### src/rtl/wave_trigger_capture.sv
// -----------------------------------------------------------------------------
// wave_trigger_capture
//
// Capture front end for the waveform display. It watches the signed 16-bit
// audio stream for a positive-going zero crossing. It then writes
// 2**NUM_SAMPLES_LOG2 consecutive samples, converted to 8-bit offset binary,
// into the half of the double-buffered sample RAM that the display is not
// reading. After the capture it waits for the display to go idle and then
// flips read_index, so the display picks up the fresh half.
//
// Optional feature (compile-time macro WAVE_TRIGGER_HYST_EN):
//   When the macro is defined, a crossing only triggers after a sample at or
//   below -HYST_LEVEL has been seen while armed. This rejects triggers caused
//   by small noise around zero. When the macro is undefined, a plain sign
//   change triggers the capture.
//
// Parameters:
//   NUM_SAMPLES_LOG2  log2 of the number of samples per capture
//   HYST_LEVEL        magnitude below zero required to re-arm (feature only)
//
// Ports:
//   clk                input   system clock, sole clock domain
//   reset              input   asynchronous, active-high, clears all state
//   new_sample_ready   input   one-cycle strobe, new_sample_in valid
//   new_sample_in      input   signed two's-complement audio sample
//   wave_display_idle  input   display is not reading the RAM (from ~vsync)
//   write_address      output  {~read_index, sample_count}
//   write_enable       output  RAM write strobe, one cycle per sample
//   write_sample       output  {~sample[15], sample[14:8]}
//   read_index         output  buffer half the display reads
// -----------------------------------------------------------------------------
module wave_trigger_capture #(
   parameter int unsigned NUM_SAMPLES_LOG2 = 8,
   parameter logic [15:0] HYST_LEVEL       = 16'd1024
) (
   input  logic                        clk,
   input  logic                        reset,
   input  logic                        new_sample_ready,
   input  logic signed [15:0]          new_sample_in,
   input  logic                        wave_display_idle,
   output logic [NUM_SAMPLES_LOG2:0]   write_address,
   output logic                        write_enable,
   output logic [7:0]                  write_sample,
   output logic                        read_index
);

   typedef enum logic [1:0] {
      ST_ARMED  = 2'd0,
      ST_ACTIVE = 2'd1,
      ST_WAIT   = 2'd2
   } state_t;

   localparam logic [NUM_SAMPLES_LOG2-1:0] ZERO_COUNT = '0;
   localparam logic [NUM_SAMPLES_LOG2-1:0] ONE_COUNT  = ZERO_COUNT + 1'b1;
   localparam logic [NUM_SAMPLES_LOG2-1:0] LAST_COUNT = '1;

   // Re-arm threshold as a 17-bit signed value so that HYST_LEVEL = 32768
   // still yields a representable -32768 bound.
   localparam logic signed [16:0] HYST_THRESH = -$signed({1'b0, HYST_LEVEL});

   state_t                       r_state;
   logic [NUM_SAMPLES_LOG2-1:0]  r_sample_count;
   // Only the sign of the previous sample matters for crossing detection,
   // so only that bit is kept.
   logic                         r_prev_neg;

`ifdef WAVE_TRIGGER_HYST_EN
   logic                         r_armed_low;
`endif

   logic                         w_crossing;
   logic                         w_trigger;
   logic                         w_write;

   // Map the upper byte of a signed sample to offset binary:
   // -32768 -> 0x00, 0 -> 0x80, 32767 -> 0xFF.
   function automatic logic [7:0] to_offset_binary(input logic [7:0] hi_byte);
      return {~hi_byte[7], hi_byte[6:0]};
   endfunction

   // True when the sample is at or below the negative re-arm threshold.
   function automatic logic is_deep_negative(input logic signed [15:0] s);
      logic signed [16:0] s_ext;
      s_ext = 17'(s);
      return (s_ext <= HYST_THRESH);
   endfunction

   assign w_crossing = new_sample_ready & r_prev_neg & ~new_sample_in[15];

`ifdef WAVE_TRIGGER_HYST_EN
   assign w_trigger = w_crossing & r_armed_low;
`else
   assign w_trigger = w_crossing;
`endif

   // A write happens on the triggering sample in ARMED and on every strobe
   // in ACTIVE. In ARMED the count is always zero, so both cases share the
   // same address expression.
   assign w_write = ((r_state == ST_ARMED)  & w_trigger) |
                    ((r_state == ST_ACTIVE) & new_sample_ready);

   always_ff @(posedge clk or posedge reset) begin
      if (reset) begin
         r_state        <= ST_ARMED;
         r_sample_count <= ZERO_COUNT;
         r_prev_neg     <= 1'b0;
         write_enable   <= 1'b0;
         write_address  <= '0;
         write_sample   <= 8'h00;
         read_index     <= 1'b0;
`ifdef WAVE_TRIGGER_HYST_EN
         r_armed_low    <= 1'b0;
`endif
      end else begin
         write_enable <= 1'b0;

         if (new_sample_ready) begin
            r_prev_neg <= new_sample_in[15];
         end

         if (w_write) begin
            write_enable  <= 1'b1;
            write_address <= {~read_index, r_sample_count};
            write_sample  <= to_offset_binary(new_sample_in[15:8]);
         end

         case (r_state)
            ST_ARMED: begin
`ifdef WAVE_TRIGGER_HYST_EN
               if (new_sample_ready && is_deep_negative(new_sample_in)) begin
                  r_armed_low <= 1'b1;
               end
`endif
               if (w_trigger) begin
                  r_sample_count <= ONE_COUNT;
                  r_state        <= ST_ACTIVE;
               end
            end

            ST_ACTIVE: begin
               if (new_sample_ready) begin
                  // The last slot wraps the count back to zero, ready for
                  // the next capture.
                  r_sample_count <= r_sample_count + ONE_COUNT;
                  if (r_sample_count == LAST_COUNT) begin
                     r_state <= ST_WAIT;
                  end
               end
            end

            ST_WAIT: begin
               // Flip halves only here, so the display never sees a
               // partially written buffer.
               if (wave_display_idle) begin
                  read_index <= ~read_index;
                  r_state    <= ST_ARMED;
`ifdef WAVE_TRIGGER_HYST_EN
                  r_armed_low <= 1'b0;
`endif
               end
            end

            default: begin
               r_state <= ST_ARMED;
            end
         endcase
      end
   end

endmodule

### config.mk
export PLATFORM = asap7
export DESIGN_NAME = wave_trigger_capture
export DESIGN_NICKNAME = d
export VERILOG_FILES = /design/src/rtl/wave_trigger_capture.sv
export SDC_FILE = /design/constraint.sdc
export NUM_CORES = 1
export LEC_CHECK = 0
export BUFFER_PORTS_ARGS = -buffer_cell BUFx2_ASAP7_75t_R
export CAP_MARGIN = 20
export CORE_MARGIN = 1.5
export CORE_UTILIZATION = 40
export CORNER = TC
export CTS_CLUSTER_DIAMETER = 10
export DETAILED_ROUTE_END_ITERATION = 8
export GPL_ROUTABILITY_DRIVEN = 0
export PLACE_DENSITY = 0.74
export SLEW_MARGIN = 20
export SYNTH_ARGS = -nofsm -noshare
export SYNTH_HDL_FRONTEND = slang
export SYNTH_SLANG_ARGS = --single-unit
### constraint.sdc
# times in ps, capacitances in fF
create_clock -name clk -period 430 [get_ports clk]
set_clock_uncertainty 20 [all_clocks]
set_input_delay 86 -clock clk [delete_from_list [all_inputs] [get_ports clk]]
set_output_delay 86 -clock clk [all_outputs]
set_load 5 [all_outputs]
======== Word level (Yosys, flattened, before mapping) ========
Cells that the tools add are included.
word-level totals
  flip-flop bits (word level) ............. 30
  output and inout bits ................... 19
  word-level logic and storage cells ...... 36
cells by class
  $add $sub $neg .......................... 1
  eq/ne operators ......................... 7
  mux-type cells .......................... 9
  bitwise gates (word level) .............. 7
  reductions and logical operators ........ 5
operator list
  cell                                                                    count
  8-bit two-way mux                                                       2
  8-bit case mux with 2 select lines                                      1
  8-bit by 1-bit adder with 8-bit output (second input constant)          1
  8-bit equality test (second input constant)                             1
  2-bit two-way mux                                                       4
  2-bit != test (second input constant)                                   3
  2-bit case mux with 3 select lines                                      1
  1-bit AND                                                               4
  4-bit AND reduction                                                     1
  3-bit AND reduction                                                     1
  2-bit by 1-bit equality test with 1-bit output (second input constant)  1
  2-bit equality test (second input constant)                             1
  2-bit zero test                                                         1
  2-bit by 1-bit != test with 1-bit output (second input constant)        1
  1-bit inverter                                                          2
  2-bit AND reduction                                                     1
  2-bit nonzero test                                                      1
  1-bit two-way mux                                                       1
  1-bit OR                                                                1

======== Depth between registers and ports, before layout ========
Gate-level depths: netlist of run 1.
  depth after elaboration ................. 5
  gate-level depth with buffers ........... 6

======== Worst setup path before layout of run 1 ========
OpenSTA, ideal clock, no wires.
  path kind ............................... input to register
  start point ............................. input port new_sample_in[15]
  end point ............................... register write_address[5]
  setup time .............................. 19.0 ps
  arrival time ............................ 221.4 ps
  slack ................................... 169.6 ps
  stages .................................. 5
  buffers on the path ..................... 1
  cells stage by stage .................... OA21x2 OR2x2 INVx2 BUFx2 OA21x2
between the ends
  word-level cells in the longest chain between the ends .. 4
RTL lines
  what                  line  text
  start, declared       39    input logic signed [15:0] new_sample_in,
  1-bit inverter        88    assign w_crossing = new_sample_ready & r_prev_neg & ~new_sample_in[15];
  1-bit AND             88
  1-bit AND             99    assign w_write = ((r_state == ST_ARMED) & w_trigger) |
  1-bit OR              99
  end signal, assigned  123   write_address <= {~read_index, r_sample_count};
  end, declared         41    output logic [NUM_SAMPLES_LOG2:0] write_address,
No other way between the ends.
A chain may end at the register's enable or synchronous reset.

======== Worst setup path after layout of run 1 ========
  start point ............................. register r_state[0]
  end point ............................... register write_address[1]
between the ends
  word-level cells in the longest chain between the ends .. 3
RTL lines
  what                                                                                      line     text
  start, declared                                                                           61       state_t r_state;
  start signal, assigned                                                                    104      r_state <= ST_ARMED;
  start signal, assigned                                                                    136      r_state <= ST_ACTIVE;
  start signal, assigned                                                                    146      r_state <= ST_WAIT;
  2-bit by 1-bit equality test with 1-bit output / 2-bit zero test (equally long branches)  100, 99
  1-bit AND (on tied branches)                                                              100, 99
  1-bit OR (*)                                                                              99
Mark *: on every way between the ends. The rest lies on a longest branch, timed or not.

==> results of run 1 <==
-- worst max-delay path by stage --
stage	startpoint	to	slack, ps	cells past startpoint
finish	r_state[0]$_DFFE_PP0P_	write_address[1]$_DFFE_PP0P_	137	5
global route	r_state[0]$_DFFE_PP0P_	write_address[1]$_DFFE_PP0P_	126	5
CTS	r_state[0]$_DFFE_PP0P_	write_sample[7]$_DFFE_PP0P_	139	4
detailed placement	new_sample_in[15]	write_sample[7]$_DFFE_PP0P_	134	5
global placement	new_sample_in[15]	write_address[4]$_DFFE_PP0P_	136	5
floorplan	new_sample_in[15]	write_address[5]$_DFFE_PP0P_	170	5
-- where the power goes --
part / internal [mW] / total, mW / switching [mW]
combinational: 0.0572 / 0.132 / 0.0753
sequential: 0.107 / 0.127 / 0.0193
clock: 0.0315 / 0.0591 / 0.0277
total: 0.196 / 0.318 / 0.122
-- worst reg2reg max path: cells and delay by family, from the launching register on --
family	cells	stage delay, ps
DFF	1	92
AOI/OAI and AO/OA	2	72
and+or+nand+nor	2	57
buffers and inverters	1	36
-- cell type report --
class | instances | area share
well taps | 52 | 0.0574
inverters | 32 | 0.0541
flip-flops and latches | 30 | 0.430
clock buffers | 8 | 0.0309
repair buffers | 32 | 0.0894
multi-input cells | 79 | 0.288
tie cells | 30 | 0.0496
-- cells in the final DEF (no fill, tap or decap), types with 2 or more instances in the layout --
cell type    netlist  layout
OR4x1              5       5
DFFASRHQNx1       30      30
NOR2x1             2       2
OAI21x1            3       3
OR2x2              4       4
AND2x2             9       9
AO21x1            13      13
OR3x1             12      12
OA21x2            13      13
BUFx2              3      36
AND3x1             2       2
BUFx3              3       2
INVx2              1       2
TIEHIx1            1      30
NAND2x1            7       7
INVx1             31      30
-- flip-flops by register name, summed over array words and instances, names as in the netlist --
signal          flops
r_prev_neg          1
r_sample_count      8
r_state             2
read_index          1
write_address       9
write_enable        1
write_sample        8
-- metrics by stage --
stage	worst slack (ps)	hold WS (ps)	cells	cell area (µm²)	utilization
after floorplan	170	37.7	178	22.4	-
after global placement	136	40.0	255	25.6	0.504
after detailed placement	134	39.9	255	25.6	0.504
after CTS	139	29.9	263	26.4	0.520
after global routing	126	27.5	263	26.4	0.520
final	137	30.6	263	26.4	0.520
-- per-layer routing --
layer / global-route usage / routed length (µm)
M2: 0.0972 / 146
M7: 0 / 0
M3: 0.0909 / 180
M5: 0.0225 / 25
M6: 0 / 0
M4: 0.0186 / 24
-- logic make-up after synthesis --
group / Yosys count / share of synthesized area
simple gates: 44 / 0.189
buf+inv: 39 / 0.0968
compound gates: 34 / 0.165
flops: 30 / 0.539
xor+xnor: 1 / 0.00761
other cells: 1 / 0.00207
-- synthesized netlist by cell type, drive strengths merged, types with 2 or more instances --
| library cell | count | area, µm² |
|---|---|---|
| AND2 | 9 | 0.787 |
| OA21 | 13 | 1.33 |
| OR4 | 5 | 0.510 |
| AO21 | 14 | 1.24 |
| OR2 | 4 | 0.350 |
| BUF | 7 | 0.627 |
| NOR2 | 2 | 0.175 |
| NAND2 | 7 | 0.612 |
| AND3 | 2 | 0.175 |
| OAI21 | 3 | 0.350 |
| DFFASRHQN | 30 | 11.4 |
| INV | 32 | 1.41 |
| OR3 | 13 | 1.15 |
==> out/qor.csv, run 1 <==
metric,value,unit
vias,1453,
Area Growth Syn to Fin,25.4,%
worst path required time,443,ps
vias in the first global route,1371,
TritonCTS Sinks,30,
r2r startpoint,r_state[0]$_DFFE_PP0P_,
# setup viols final,0,
CTS Buf Count,5,
fmax,3.41,GHz
r2r setup slk,137,ps
"Largest stage delay, worst path",92,ps
FF-to-FF End,write_address[1]$_DFFE_PP0P_,
layout cell share with drive strength beyond 1,0.341,
nets,230,
synthesized netlist cell count,149,
die area,105,µm²
Slew @ Worst Pin,129,ps
Post-Route WL,376,µm
die width,10.3,µm
via-per-instance ratio,5.52,
clock root cell,BUFx2,
Worst Path Arrival,306,ps
worst IR drop on VDD,0.00230,V
Hold EP,write_sample[2]$_DFFE_PP0P_,
"Reg clk slew, reported paths",30,ps
Slowest cell on crit path,DFFASRHQNx1,
Cell Pwr Density,12000,nW/µm²
area used by multi-input combinational logic,7.63,µm²
Hold Path Class,primary input to register,
CORE AREA,50.8,µm²
Final ANT Viol Nets,0,
die outline height,10.3,µm
flip-flop and latch count after synthesis,30,
crit path time final,293,ps
maxcap violations,0,
cell chain of the critical path,OA21x2 -> OR2x2 -> INVx2 -> NAND2x1 -> OA21x2,
Sequential Area,11.4,µm²
setup TNS,0,ps
reg2reg path depth,5,
outcome,"complete, no violations",
synth unique cells,26,
DPL Wire Length,274,µm
kind of start point of the critical path,register,
Async SR Flop Fraction,1.00,
synth warn,1,
hold-fix buffers at CTS,0,
leakage power,16.4,nW
Synth Cell Area,21.1,µm²
"Seq/Total Area, Yosys",0.539,
worst hold path startpoint,new_sample_in[10],
mean post-synth cell area,0.141,µm²
wire per inst,1.43,µm
Setup CP Type,register to register,
cell row count,26,
# resized after CTS,0,
filler instances,292,
Skew-Pair Late Insertion Delay,51,ps
largest net degree at the start of global routing,31,
Residual DRC,0,
Tot Pwr,318,µW
initial DRC count,10,
ys flop type,DFFASRHQNx1,
Hold Crit Depth,2,
All-Layer GR Usage,0.0467,
critical path's top delay family,flip-flops,
Overflow after GRT,0,
RSZ-0062 raised after global routing,no,
clock buffer depth,2,
Detailed Routing Iterations Pass 1,2,
"Buf+Inv Stages, Crit Path",1,
Hold Fails Final Rpt,0,
# port buffers,30,
crit-path most repeated cell,OA21x2,
Ports,39,
first-pass GRT wire length,614,µm
# diodes,0,
CTS tree,built,
Worst Path Max Fanout,23,
setup bufs post-CTS,0,
Pins Over Slew Limit,0,
fin crit share,0.681,
Initial Util,0.415,
slew margin rel.,0.598,
crit path capture type,register,
H-tree depth,2,
(Power assumes the default switching activity.)
==> run 2: changes to the inputs <==
--- a/config.mk
+++ b/config.mk
@@ -13,7 +13,7 @@
 export CTS_CLUSTER_DIAMETER = 10
 export DETAILED_ROUTE_END_ITERATION = 8
 export GPL_ROUTABILITY_DRIVEN = 0
-export PLACE_DENSITY = 0.74
+export PLACE_DENSITY = 0.76
 export SLEW_MARGIN = 20
 export SYNTH_ARGS = -nofsm -noshare
 export SYNTH_HDL_FRONTEND = slang
==> constraint.sdc (replaced) <==
# times in ps, capacitances in fF
create_clock -name clk -period 260 [get_ports clk]
set_clock_uncertainty 20 [all_clocks]
set_input_delay 52 -clock clk [delete_from_list [all_inputs] [get_ports clk]]
set_output_delay 52 -clock clk [all_outputs]
set_load 5 [all_outputs]
==> run 2 against run 1 <==
  * Routed wire length grew 2.1%
  * Non-clock buffer count grew 19
  * Die area is the same
  * Fmax grew 16%
  * Sequential share of layout area shrank 2.5 points
  * Utilization grew 3.2 points
  * Critical endpoint is now r_state[1]$_DFFE_PP0P_
==> out/qor.csv, run 2 (synthesis gave the netlist of run 1 again) <==
metric,value,unit
CORE AREA,50.8,µm²
Area Growth Syn to Fin,33.1,%
All-Layer GR Usage,0.0468,
routing usage on M2,0.101,
CP Launch Point,r_sample_count[1]$_DFFE_PP0P_,
WP depth,4,
Final ANT Viol Nets,0,
crit path time final,252,ps
M3 usage,0.0867,
outcome,"complete, no violations",
"Reg clk slew, reported paths",29,ps
CTS tree,built,
setup ws final,7.52,ps
leakage power,18.6,nW
Pins Over Slew Limit,0,
TritonCTS Sinks,30,
Ports,39,
DPL Wire Length,279,µm
Worst Path Max Fanout,4,
H-tree depth,2,
non-filler instance count after layout,282,
crit path to,r_state[1]$_DFFE_PP0P_,
FF-to-FF End,r_state[1]$_DFFE_PP0P_,
first-pass GRT wire length,602,µm
nets,249,
layout cell share with drive strength beyond 1,0.391,
wire per inst,1.36,µm
via-per-instance ratio,5.34,
cell chain of the critical path,OR5x1 -> OR3x2 -> OR3x1 -> NAND2x1,
RSZ-0062 raised after global routing,no,
CTS Buf Count,5,
Slew @ Worst Pin,91.8,ps
Overflow after GRT,0,
maxcap violations,0,
Initial Util,0.415,
"Buf+Inv Stages, Crit Path",0,
clock root cell,BUFx2,
vias in the first global route,1372,
initial DRC count,3,
reg2reg path depth,4,
GRT M4 Usage,0.0241,
# setup viols final,0,
vias,1506,
Hold Fails Final Rpt,0,
Post-Route WL,384,µm
setup TNS,0,ps
kind of start point of the critical path,register,
clock buffer depth,2,
Largest regs,"write_address (9), r_sample_count (8), write_sample (8)",
fmax,3.96,GHz
worst IR drop on VDD,0.00373,V
r2r setup slk,8,ps
most flop-heavy register,write_address,
grt peak-use layer,M2,
r2r startpoint,r_sample_count[1]$_DFFE_PP0P_,
Worst Path Arrival,265,ps
"Largest stage delay, worst path",75,ps
final design utilization,0.552,
"commonest non-fill, non-tap cell in the layout",BUFx2,
critical path's top delay family,simple AND/OR/NAND/NOR gates,
Skew-Pair Late Insertion Delay,50,ps
Hold Path Class,primary input to register,
fin crit share,0.971,
setup bufs post-CTS,0,
Residual DRC,0,
Tot Pwr,556,µW
die outline height,10.3,µm
# port buffers,30,
most frequent cells in the layout,"43 x BUFx2, 31 x INVx1, 30 x DFFASRHQNx1, 30 x TIEHIx1",
pre-CTS WS,3.72,ps
slew margin rel.,0.713,
max reg flops,9,
# diodes,0,
Setup CP Type,register to register,
placed insts,267,
filler instances,279,
worst path required time,272,ps
Slowest cell on crit path,DFFASRHQNx1,
crit path capture type,register,
Cell Pwr Density,19800,nW/µm²
Detailed Routing Iterations Pass 1,3,
cell row count,26,
largest net degree at the start of global routing,31,
die area,105,µm²
die width,10.3,µm
## run 2: cell types whose count changed in the layout (fill, tap and decap cells not counted)
cell | before | now
BUFx2 | 36 | 43
INVx3 | 0 | 1
INVx2 | 2 | 0
BUFx6f | 0 | 1
BUFx3 | 2 | 13
INVx1 | 30 | 31
## run 2: area by class of cell
type | count | area, µm² | share of cell area
Tap cell | 52 | 1.52 | 0.0541
Tie cell | 30 | 1.31 | 0.0468
Inverter | 32 | 1.43 | 0.0509
Multi-Input combinational cell | 79 | 7.63 | 0.272
Clock buffer | 8 | 0.816 | 0.0291
Sequential cell | 30 | 11.4 | 0.405
Timing Repair Buffer | 51 | 3.98 | 0.142
## run 2: layer usage
metal | part of all wire | routed length (µm)
M5 | 0.047 | 18
M6 | 0 | 0
M4 | 0.083 | 32
M3 | 0.45 | 174
M7 | 0 | 0
M2 | 0.41 | 158
## run 2: repair_timing
action / 4_1_cts / 5_1_grt
setup endpoints to repair: 0 / 9
hold buffers: 7 / 0
endpoints found under the hold margin: 7 / 0
resized for setup: 0 / 1
## run 2: worst reg2reg max path: cells and delay by family, from the launching register on
| kind | cells | stage delay (ps) |
|---|---|---|
| DFF | 1 | 75 |
| and+or+nand+nor | 4 | 140 |
## run 2: stage by stage
stage	instance area, µm²	hold slack (ps)
3_5_place_dp	26.7	52.4
2_1_floorplan	22.4	37.7
4_1_cts	28.0	2.50
5_1_grt	28.1	0.434
3_3_place_gp	26.7	51.8
6_report	28.1	3.81
## run 2: power by group
part	switching (mW)	internal, mW	total (mW)	leakage [nW]
clock	0.0463	0.0520	0.0983	0.955
combinational	0.145	0.117	0.262	12.4
sequential	0.0185	0.177	0.196	5.23
## run 2: worst min-delay path by stage
stage,start,end,slack [ps],cells past startpoint
3_3_place_gp,r_sample_count[3]$_DFFE_PP0P_,r_sample_count[3]$_DFFE_PP0P_,52,2
6_report,wave_display_idle,r_state[1]$_DFFE_PP0P_,4,3
4_1_cts,wave_display_idle,r_state[1]$_DFFE_PP0P_,2,3
5_1_grt,wave_display_idle,r_state[1]$_DFFE_PP0P_,0.4,3
3_5_place_dp,write_address[7]$_DFFE_PP0P_,write_address[7]$_DFFE_PP0P_,52,2
2_1_floorplan,r_sample_count[4]$_DFFE_PP0P_,r_sample_count[4]$_DFFE_PP0P_,38,1
==> run 3: changes to the inputs <==
--- a/config.mk
+++ b/config.mk
@@ -5,7 +5,7 @@
 export SDC_FILE = /design/constraint.sdc
 export NUM_CORES = 1
 export LEC_CHECK = 0
-export BUFFER_PORTS_ARGS = -buffer_cell BUFx2_ASAP7_75t_R
+export BUFFER_PORTS_ARGS = -buffer_cell BUFx4_ASAP7_75t_R
 export CAP_MARGIN = 20
 export CORE_MARGIN = 1.5
 export CORE_UTILIZATION = 40
==> run 3 against run 2 <==
  * Worst hold slack better by 2.0 ps
  * Die area unchanged
  * Combinational power up 5%
  * Clock power decreased by 2.5%
  * Register-to-register slack hardly changed
  * Setup slack worse by 0.96 ps
  * Via count fell by 2.7%
  * Routed wire length down 3.1%
  * Sequential cell count did not move
  * Non-clock buffer count is 8 lower
  * Final area rose by 0.62%
  * Sequential power hardly changed
  * Largest cell class unchanged
==> out/qor.csv, run 3 (synthesis gave the netlist of run 1 again) <==
metric,value,unit
first-pass GRT wire length,602,µm
nets,241,
hold-fix buffers at CTS,0,
Overflow after GRT,0,
Cell Pwr Density,20000,nW/µm²
setup bufs post-CTS,0,
area used by multi-input combinational logic,7.63,µm²
clock buffer depth,2,
Detailed Routing Iterations Pass 1,3,
Worst Path Max Fanout,4,
cell row count,26,
Hold Path Class,primary input to register,
All-Layer GR Usage,0.0463,
initial DRC count,16,
kind of start point of the critical path,register,
# diodes,0,
TritonCTS Sinks,30,
die area,105,µm²
"Reg clk slew, reported paths",28,ps
Sequential Area,11.4,µm²
Pins Over Slew Limit,0,
r2r setup slk,7,ps
vias in the first global route,1333,
Slew @ Worst Pin,89.2,ps
non-filler instance count after layout,273,
worst path required time,285,ps
Ports,39,
die outline height,10.3,µm
largest net degree at the start of global routing,31,
vias,1465,
outcome,"complete, no violations",
fin crit share,0.975,
die width,10.3,µm
CORE AREA,50.8,µm²
# resized after CTS,1,
worst IR drop on VDD,0.00377,V
"commonest non-fill, non-tap cell in the layout",INVx1,
Residual DRC,0,
placed insts,266,
H-tree depth,2,
# port buffers,30,
CTS tree,built,
via-per-instance ratio,5.37,
most flop-heavy register,write_address,
CTS Buf Count,5,
fmax,3.95,GHz
crit path capture type,register,
maxcap violations,0,
# setup viols final,0,
Post-Route WL,372,µm
filler instances,290,
Worst Path Arrival,278,ps
Initial Util,0.415,
max reg flops,9,
crit path time final,253,ps
Setup CP Type,register to register,
Hold Fails Final Rpt,0,
most frequent cells in the layout,"31 x INVx1, 30 x BUFx4, 30 x DFFASRHQNx1, 30 x TIEHIx1",
Tot Pwr,565,µW
Final ANT Viol Nets,0,
Largest regs,"write_address (9), r_sample_count (8), write_sample (8)",
layout cell share with drive strength beyond 1,0.367,
leakage power,19.5,nW
Skew-Pair Late Insertion Delay,49,ps
wire per inst,1.36,µm
RSZ-0062 raised after global routing,no,
DPL Wire Length,280,µm
slew margin rel.,0.721,
Area Growth Syn to Fin,33.9,%
clock root cell,BUFx2,
## run 3: cell count changes in the layout (fill, tap and decap cells not counted)
cell / before / now
BUFx2: 43 / 5
BUFx4: 0 / 30
BUFx8: 1 / 0
BUFx10: 1 / 2
BUFx6f: 1 / 0
## run 3: per-stage QoR
| stage | hold WS (ps) | setup TNS, ps | util | setup WS [ps] | instance area, µm² |
|---|---|---|---|---|---|
| 2_1_floorplan | 37.7 | 0 | - | 0.519 | 22.4 |
| 3_3_place_gp | 52.3 | -30.7 | 0.540 | -3.23 | 27.4 |
| 3_5_place_dp | 52.4 | -49.0 | 0.540 | -4.69 | 27.4 |
| 4_1_cts | 4.57 | 0 | 0.556 | 7.31 | 28.2 |
| 5_1_grt | 2.45 | 0 | 0.556 | 0.297 | 28.2 |
| 6_report | 5.83 | 0 | 0.556 | 6.56 | 28.2 |
## run 3: where the power goes
group	switching, mW	internal (mW)	leakage [nW]
logic	0.144	0.130	13.3
clock network	0.0442	0.0516	0.955
registers	0.0179	0.177	5.23
total	0.206	0.359	19.5
## run 3: layout make-up
cell class              instances  share of cell area
multi-input cells              79               0.270
repair buffers                 43               0.149
inverters                      32              0.0506
well taps                      52              0.0537
flip-flops and latches         30               0.403
tie cells                      30              0.0465
clock buffers                   7              0.0274
## run 3: critical path, cell delays in order (launching register included)
cell and delay [ps]:
DFFASRHQNx1 74, OR5x1 49, OR3x2 44, OA211x2 35, AO21x2 26
## run 3: worst paths after layout
check	start	endpoint	cells after the start
setup / recovery	r_sample_count[1]$_DFFE_PP0P_	r_sample_count[7]$_DFFE_PP0P_	4
hold / removal	new_sample_in[12]	write_sample[4]$_DFFE_PP0P_	2
setup reg to reg	r_sample_count[1]$_DFFE_PP0P_	r_sample_count[7]$_DFFE_PP0P_	4
hold reg to reg	write_address[6]$_DFFE_PP0P_	write_address[6]$_DFFE_PP0P_	2
max in group asynchronous	reset	r_prev_neg$_DFFE_PP0P_	3
min in group asynchronous	reset	write_sample[6]$_DFFE_PP0P_	3
## run 3: routing by layer
layer	vias up	wire length, µm	GRT usage
M1	587	-	-
M2	784	152	0.107
M3	73	163	0.0800
M4	21	39	0.0229
M5	0	17	0.0189
M6	0	0	0
M7	-	0	0
